**src/rtl/cla8_seq_adder_ctrl.sv**
```systemverilog
// Byte-serial WIDTH-bit add/subtract controller driving an external 8-bit CLA slice.
// Operands are latched on accept; one byte per RUN cycle, LSB first, carry chained through a flop.
module cla8_seq_adder_ctrl #(
  parameter int WIDTH = 32
) (
  input  logic             clk,
  input  logic             rst,
  input  logic             in_valid,
  output logic             in_ready,
  input  logic [WIDTH-1:0] op_a,
  input  logic [WIDTH-1:0] op_b,
  input  logic             op_sub,
  input  logic             op_cin,
  output logic [7:0]       cla_a,
  output logic [7:0]       cla_b,
  output logic             cla_cin,
  input  logic [7:0]       cla_sum,
  input  logic             cla_cout,
  output logic             res_valid,
  input  logic             res_ready,
  output logic [WIDTH-1:0] res_sum,
  output logic             res_cout,
  output logic             res_ovf,
  output logic             busy
);
  localparam int N  = WIDTH / 8;
  localparam int IW = (N > 1) ? $clog2(N) : 1;

  typedef enum logic [1:0] {IDLE, RUN, DONE} state_t;

  state_t           state, state_nxt;
  logic [WIDTH-1:0] a_reg, b_reg, sum_reg, sum_nxt;
  logic             carry_reg;
  logic [IW-1:0]    idx;
  logic             last, accept;

  assign last   = (idx == IW'(N - 1));
  assign accept = in_valid && in_ready;

  always_comb begin
    state_nxt = state;
    in_ready  = (state == IDLE) && !rst;
    res_valid = (state == DONE);
    busy      = (state != IDLE);
    cla_a     = 8'h00;
    cla_b     = 8'h00;
    cla_cin   = 1'b0;
    sum_nxt   = sum_reg;
    unique case (state)
      IDLE: if (accept) state_nxt = RUN;
      RUN: begin
        cla_a   = a_reg[{idx, 3'b000} +: 8];
        cla_b   = b_reg[{idx, 3'b000} +: 8];
        cla_cin = carry_reg;
        sum_nxt[{idx, 3'b000} +: 8] = cla_sum;
        if (last) state_nxt = DONE;
      end
      DONE: if (res_ready) state_nxt = IDLE;
      default: state_nxt = IDLE;
    endcase
  end

  always_ff @(posedge clk) begin
    if (rst) begin
      state     <= IDLE;
      idx       <= '0;
      a_reg     <= '0;
      b_reg     <= '0;
      carry_reg <= 1'b0;
      sum_reg   <= '0;
      res_sum   <= '0;
      res_cout  <= 1'b0;
      res_ovf   <= 1'b0;
    end else begin
      state <= state_nxt;
      unique case (state)
        IDLE: if (accept) begin
          a_reg     <= op_a;
          b_reg     <= op_sub ? ~op_b : op_b;
          carry_reg <= op_sub ? 1'b1 : op_cin;
          idx       <= '0;
          sum_reg   <= '0;
        end
        RUN: begin
          sum_reg   <= sum_nxt;
          carry_reg <= cla_cout;
          if (last) begin
            // Result registers are separate from sum_reg so they hold through the next RUN.
            idx      <= '0;
            res_sum  <= sum_nxt;
            res_cout <= cla_cout;
            res_ovf  <= (a_reg[WIDTH-1] == b_reg[WIDTH-1]) && (cla_sum[7] != a_reg[WIDTH-1]);
          end else begin
            idx <= idx + 1'b1;
          end
        end
        default: ;
      endcase
    end
  end
endmodule

```
**config.mk**
```make
export PLATFORM = asap7
export DESIGN_NAME = cla8_seq_adder_ctrl
export DESIGN_NICKNAME = d
export VERILOG_FILES = /design/src/rtl/cla8_seq_adder_ctrl.sv
export SDC_FILE = /design/constraint.sdc
export NUM_CORES = 1
export LEC_CHECK = 0
export BUFFER_PORTS_ARGS = -buffer_cell BUFx2_ASAP7_75t_R
export CAP_MARGIN = 30
export CORE_MARGIN = 2
export CORE_UTILIZATION = 50
export CORNER = BC
export DETAILED_ROUTE_END_ITERATION = 16
export GPL_ROUTABILITY_DRIVEN = 0
export HOLD_SLACK_MARGIN = 2.0
export PLACE_DENSITY = 0.84
export SETUP_SLACK_MARGIN = 40.0
export SLEW_MARGIN = 20
export SYNTH_ARGS = -nofsm -noshare
export SYNTH_HDL_FRONTEND = slang
export SYNTH_SLANG_ARGS = --single-unit
```
**constraint.sdc**
```tcl
# times in ps, capacitances in fF
create_clock -name clk -period 250 [get_ports clk]
set_input_delay 0 -clock clk [delete_from_list [all_inputs] [get_ports clk]]
set_output_delay 0 -clock clk [all_outputs]
set_load 2 [all_outputs]
```
==> results of run 1 <==
cells in the final DEF (no fill, tap or decap), drive strengths merged, types with 7 or more instances in the layout:
cell,instances
AOI21,10
AO21,17
XNOR2,16
OR3,7
OA211,63
XOR2,16
INV,97
BUF,506
OAI22,37
NAND2,75
DFFHQN,127
OA21,17
AO32,48
power by group:
group | internal, mW | total, mW | switching (mW)
logic | 0.237 | 0.430 | 0.193
clock network | 0.608 | 0.945 | 0.336
registers | 0.817 | 0.843 | 0.0255
synth_stat cells, types with 8 or more instances:
cell type / instances
AO21x1: 17
AO32x1: 48
AOI21x1: 10
BUFx2: 47
BUFx3: 8
DFFHQNx1: 127
INVx1: 91
NAND2x1: 74
OA211x2: 63
OA21x2: 17
OAI22x1: 37
XNOR2x2: 16
XOR2x2: 16
how the worst max path moves through the flow:
stage | from | end | cells past startpoint
CTS | idx[1] | cla_a[5] | 5
finish | idx[0] | cla_b[4] | 5
detailed placement | state[0] | res_sum[13] | 5
global placement | state[0] | res_sum[16] | 5
floorplan | idx[1] | res_ovf | 6
global route | idx[0] | cla_b[4] | 6
routing by layer:
layer	global-route usage	vias to the layer above	wire length (um)
M4	0.0438	186	418
M5	0.0275	6	147
M6	0	4	0
M3	0.194	944	1480
M7	0	-	6
M1	-	2992	-
M2	0.176	4319	791
stage by stage:
step | util | area (um^2) | setup WS, ps
global placement | 0.566 | 92.6 | 49.9
CTS | 0.688 | 113 | 40.6
finish | 0.763 | 125 | 30.4
global route | 0.763 | 125 | 29.7
detailed placement | 0.566 | 92.6 | 46.6
floorplan | - | 84.1 | 82.9
critical path: cells and delay by family (launching register included):
| kind | cells | cell delay [ps] |
|---|---|---|
| buffers and inverters | 3 | 56 |
| AO/OA/AOI/OAI | 2 | 48 |
| flip-flops | 1 | 42 |
timing repair:
action	in CTS	in global routing
hold buffers	168	156
pin swaps	0	15
gates resized for setup	16	15
setup endpoints to repair	17	17
hold endpoints to repair	103	90
setup buffers	8	1
cloned	4	3
area by class of cell:
| class | count | area share |
|---|---|---|
| sequential | 127 | 0.297 |
| clock buffer | 27 | 0.0432 |
| clock inverter | 5 | 0.00315 |
| multi-input combinational | 334 | 0.309 |
| inverter | 92 | 0.0326 |
| timing repair buffer | 479 | 0.293 |
| tap | 94 | 0.0219 |
cells by family after synthesis:
kind of cell	synth area share
AO/OA/AOI/OAI	0.286
XOR/XNOR	0.0610
buffers and inverters	0.105
flip-flops	0.440
AND/OR/NAND/NOR	0.107
==> metrics, run 1 <==
initial core utilization 0.513; MaxCap Viol Count 0; Synth area leaders DFFHQNx1 (44%), OA211x2 (8.7%), NAND2x1 (7.7%), AO32x1 (6.7%), OAI22x1 (6.4%); Crit Path Max Fanout 34; status completed; CP Class flip-flop to primary output; dominant cell type by area after synthesis DFFHQNx1; #FFs+latches synth 127; area of the multi-input gates 38.6 um^2; I/O Buffers 132; Row Count 47; Syn Std Cell Area 84.1 um^2; CTS H-tree depth 4; sequential-to-total area share from yosys stat 0.440; Slew headroom 0.492; total power 2.22 mW; startpoint types flip-flop; post-route ant nets 0; vias in the first global route 6600; worst endpoint required time 250 ps; GRT Overall Usage 0.0911; Clock Path Buffers 2; Reg2Reg Setup Slack 37 ps; Synth async-reset ratio 0; final hold vios 0; # DRC 0; Hold Path Class input pin to flip-flop; die area 288 um^2; chip height 17.0 um; worst-path cell chain BUFx6f, BUFx12f, OA211x2, OA21x2, BUFx2; Num CTS Buffers 17; CTS tree built; Syn-to-layout area delta 48.6%; Layout Skew 3.32 ps; Gate Count Post-Synth 611; initial drt markers 261; PwrDens 17700 nW/um^2; DRT Wirelength 2850 um; Worst-Skew Late Latency 62 ps; fin crit period 220 ps; Critical R2R Capture res_ovf; # setup viols final 0; min-delay src cla_sum[0]; RSZ-0062 raised after global routing true; largest net degree at the start of global routing 51; number of distinct library cells after synthesis 29; CORE AREA 164 um^2; WL per Instance 2.46 um; clk sinks 127; share of the synthesized area in the top cell type 0.440; Worst VDD drop 6.61 mV; Register Area 37.1 um^2; fraction of layout cells with a size suffix above 1 0.611; Syn Nets 690; Main synth FF type DFFHQNx1; syn avg cell area 0.138 um^2; Hold EP sum_reg[0]; hold depth 6; Tcrit/Tclk final 0.878; Inserted Diodes 0; vias per inst 7.30; via count 8451; width of the die 17.0 um; CP arrival 220 ps; DP Cell Count 786; Setup TNS Final 0 ps; Final HPWL DP 1370 um; Post-Layout Cell Count 1158; fill count 530; Fmax 4.55 GHz; clock-pin slew on the worst setup and hold paths 11 ps; CP max-delay cell DFFHQNx2; first-pass GRT wire length 3360 um; worst hold slack 2.14 ps; worst reg2reg path depth 7; Pre-antenna DRT Iters 4; Lkg Pwr 83.2 nW; crit-path max cell delay 42 ps; max-slew violation count 0; Final nets 1130; worst slew pin tran 163 ps; RR Startpoint idx[0]; CTS root buffer BUFx4; Crit. End Element primary output; Synth warnings 1; # IOs 133; total grt overflow 0
No activity file was read; power rests on OpenSTA's default activity.
==> run 2, diff against run 1 <==
PLACE_DENSITY = 0.87   (was 0.84)
SLEW_MARGIN = unset   (was 20)
clock period = 195 ps   (was 250 ps; I/O delays follow)
==> metrics, run 2 (synthesis results as in run 1) <==
status complete, but fails checks (was completed); failing checks setup timing; Syn-to-layout area delta 58.2% (was 48.6%); total grt overflow 0 (unchanged); design area 133 um^2 (was 125 um^2); via count 9025 (was 8451); initial drt markers 238 (was 261); # setup viols final 22 (was 0); startpoint types flip-flop (unchanged); Layout Skew 3.15 ps (was 3.32 ps); CORE AREA 164 um^2 (unchanged); WL per Instance 2.74 um (was 2.46 um); clk sinks 127 (unchanged); Final nets 1173 (was 1130); CTS tree built (unchanged); vias per inst 7.51 (was 7.30); Placed Area 94.7 um^2 (was 92.6 um^2); Post-Layout Cell Count 1201 (was 1158); worst hold slack 2.75 ps (was 2.14 ps); Inserted Diodes 0 (unchanged); fraction of layout cells with a size suffix above 1 0.641 (was 0.611); Clock Path Buffers 2 (unchanged); fill count 434 (was 530); Hold Path Class input pin to flip-flop (unchanged); Final HPWL DP 1430 um (was 1370 um); Critical R2R Capture res_ovf (unchanged); CP most frequent cell BUFx6f; pre-CTS WS 16.1 ps (was 46.6 ps); commonest non-fill, non-tap cell in the layout BUFx2 (unchanged); Reg2Reg Setup Slack -7 ps (was 37 ps); width of the die 17.0 um (unchanged); final hold vios 0 (unchanged); Fmax 4.54 GHz; chip height 17.0 um (unchanged); CP arrival 220 ps (about the same); total power 2.86 mW (was 2.22 mW); Hold EP a_reg[19] (was sum_reg[0]); die area 288 um^2 (unchanged); CTS H-tree depth 4 (unchanged); worst endpoint required time 195 ps (was 250 ps); leading cell types in the layout, fill and taps excluded BUFx2 (435), DFFHQNx1 (123), INVx1 (88) (was BUFx2 (451), DFFHQNx1 (123), INVx1 (90)); Crit. End Element primary output (unchanged); Pre-antenna DRT Iters 4 (unchanged); CTS root buffer BUFx4 (unchanged); Crit Path Max Fanout 7 (was 34); area of the multi-input gates 39.2 um^2 (was 38.6 um^2); crit-path max cell delay 41 ps (was 42 ps); CP Class flip-flop to primary output (unchanged); Num CTS Buffers 17 (unchanged); Worst VDD drop 8.29 mV (was 6.61 mV); largest net degree at the start of global routing 47 (was 51); final worst setup slack -25.5 ps (was 30.4 ps); fin crit period 220 ps; Row Count 47 (unchanged); I/O Buffers 132 (unchanged); DP Cell Count 803 (was 786); CP max-delay cell DFFHQNx2 (unchanged); max-slew violation count 0 (unchanged); Register Area 37.1 um^2 (unchanged); RSZ-0062 raised after global routing true (unchanged); RR Startpoint idx[0] (unchanged); PwrDens 21500 nW/um^2 (was 17700 nW/um^2); # DRC 0 (unchanged); worst slew pin tran 85.2 ps (was 163 ps); # IOs 133 (unchanged); first-pass GRT wire length 3740 um (was 3360 um); Tcrit/Tclk final 1.13; Slew headroom 0.734 (was 0.492); Worst-Skew Late Latency 62 ps (about the same); clock-pin slew on the worst setup and hold paths 12 ps (was 11 ps); worst reg2reg path depth 7 (unchanged); vias in the first global route 7099 (was 6600); MaxCap Viol Count 0 (unchanged); GRT Overall Usage 0.103 (was 0.0911); min-delay src op_a[19] (was cla_sum[0]); Lkg Pwr 94.3 nW (was 83.2 nW); initial core utilization 0.513 (unchanged); post-route ant nets 0 (unchanged); hold depth 6 (unchanged); worst-path cell chain BUFx6f, BUFx24, NAND2x1, OA211x2, OA21x2, BUFx6f (was BUFx6f, BUFx12f, OA211x2, OA21x2, BUFx2); DRT Wirelength 3290 um (was 2850 um)
## run 2: changes by cell type in the layout (fill, tap and decap cells not counted), sizes merged
cell / change
BUF: +43
NOR2: -2
INV: +1
OA21: +1
## run 2: worst max-delay path by stage
stage                        start         end  slack [ps]  cells past startpoint
after floorplan             idx[1]     res_ovf          29                      6
after global placement    state[0]  sum_reg[0]          20                      5
after detailed placement  state[0]  sum_reg[4]          16                      5
after CTS                   idx[0]    cla_b[6]         -16                      6
after global routing        idx[0]    cla_b[0]         -30                      6
final                       idx[0]    cla_b[4]         -25                      6
## run 2: power by group
part           leakage [nW]  total [mW]  internal (mW)  switching [mW]
combinational          68.5       0.616          0.350           0.266
sequential             20.9        1.08           1.05          0.0357
clock                  4.91        1.16          0.701           0.458
total                  94.3        2.86           2.10           0.760
## run 2: layout make-up
cell class / count / area share
repair buffers: 523 / 0.334
multi-input cells: 333 / 0.295
flip-flops and latches: 127 / 0.279
clock buffers: 26 / 0.0367
inverters: 92 / 0.0313
well taps: 94 / 0.0206
clock inverters: 6 / 0.00373
## run 2: worst max-delay path, delay by kind of cell, from the launching register on
family,cells,cell delay (ps)
AND/OR/NAND/NOR,1,9
buffers and inverters,3,53
AO/OA/AOI/OAI,2,45
flip-flops,1,41
## run 2: what timing repair did
action	CTS	global route
setup buffers	22	11
hold buffers	175	144
setup endpoints to repair	142	146
endpoints found under the hold margin	103	65
gates cloned	7	7
resized for setup	84	49
pin swaps	23	96
## run 2: layer usage
metal	routed length (um)	up-vias	part of all wire	track usage
M1	-	3078	-	-
M2	935	4620	0.28	0.193
M3	1660	1108	0.50	0.230
M4	516	209	0.16	0.0451
M5	171	6	0.052	0.0284
M6	3	4	0.00091	0
M7	6	-	0.0018	0
## run 2: stage by stage
stage,setup TNS [ps],utilization
finish,-378,0.812
global route,-455,0.812
CTS,-236,0.728
detailed placement,0,0.578
global placement,0,0.578
floorplan,0,-
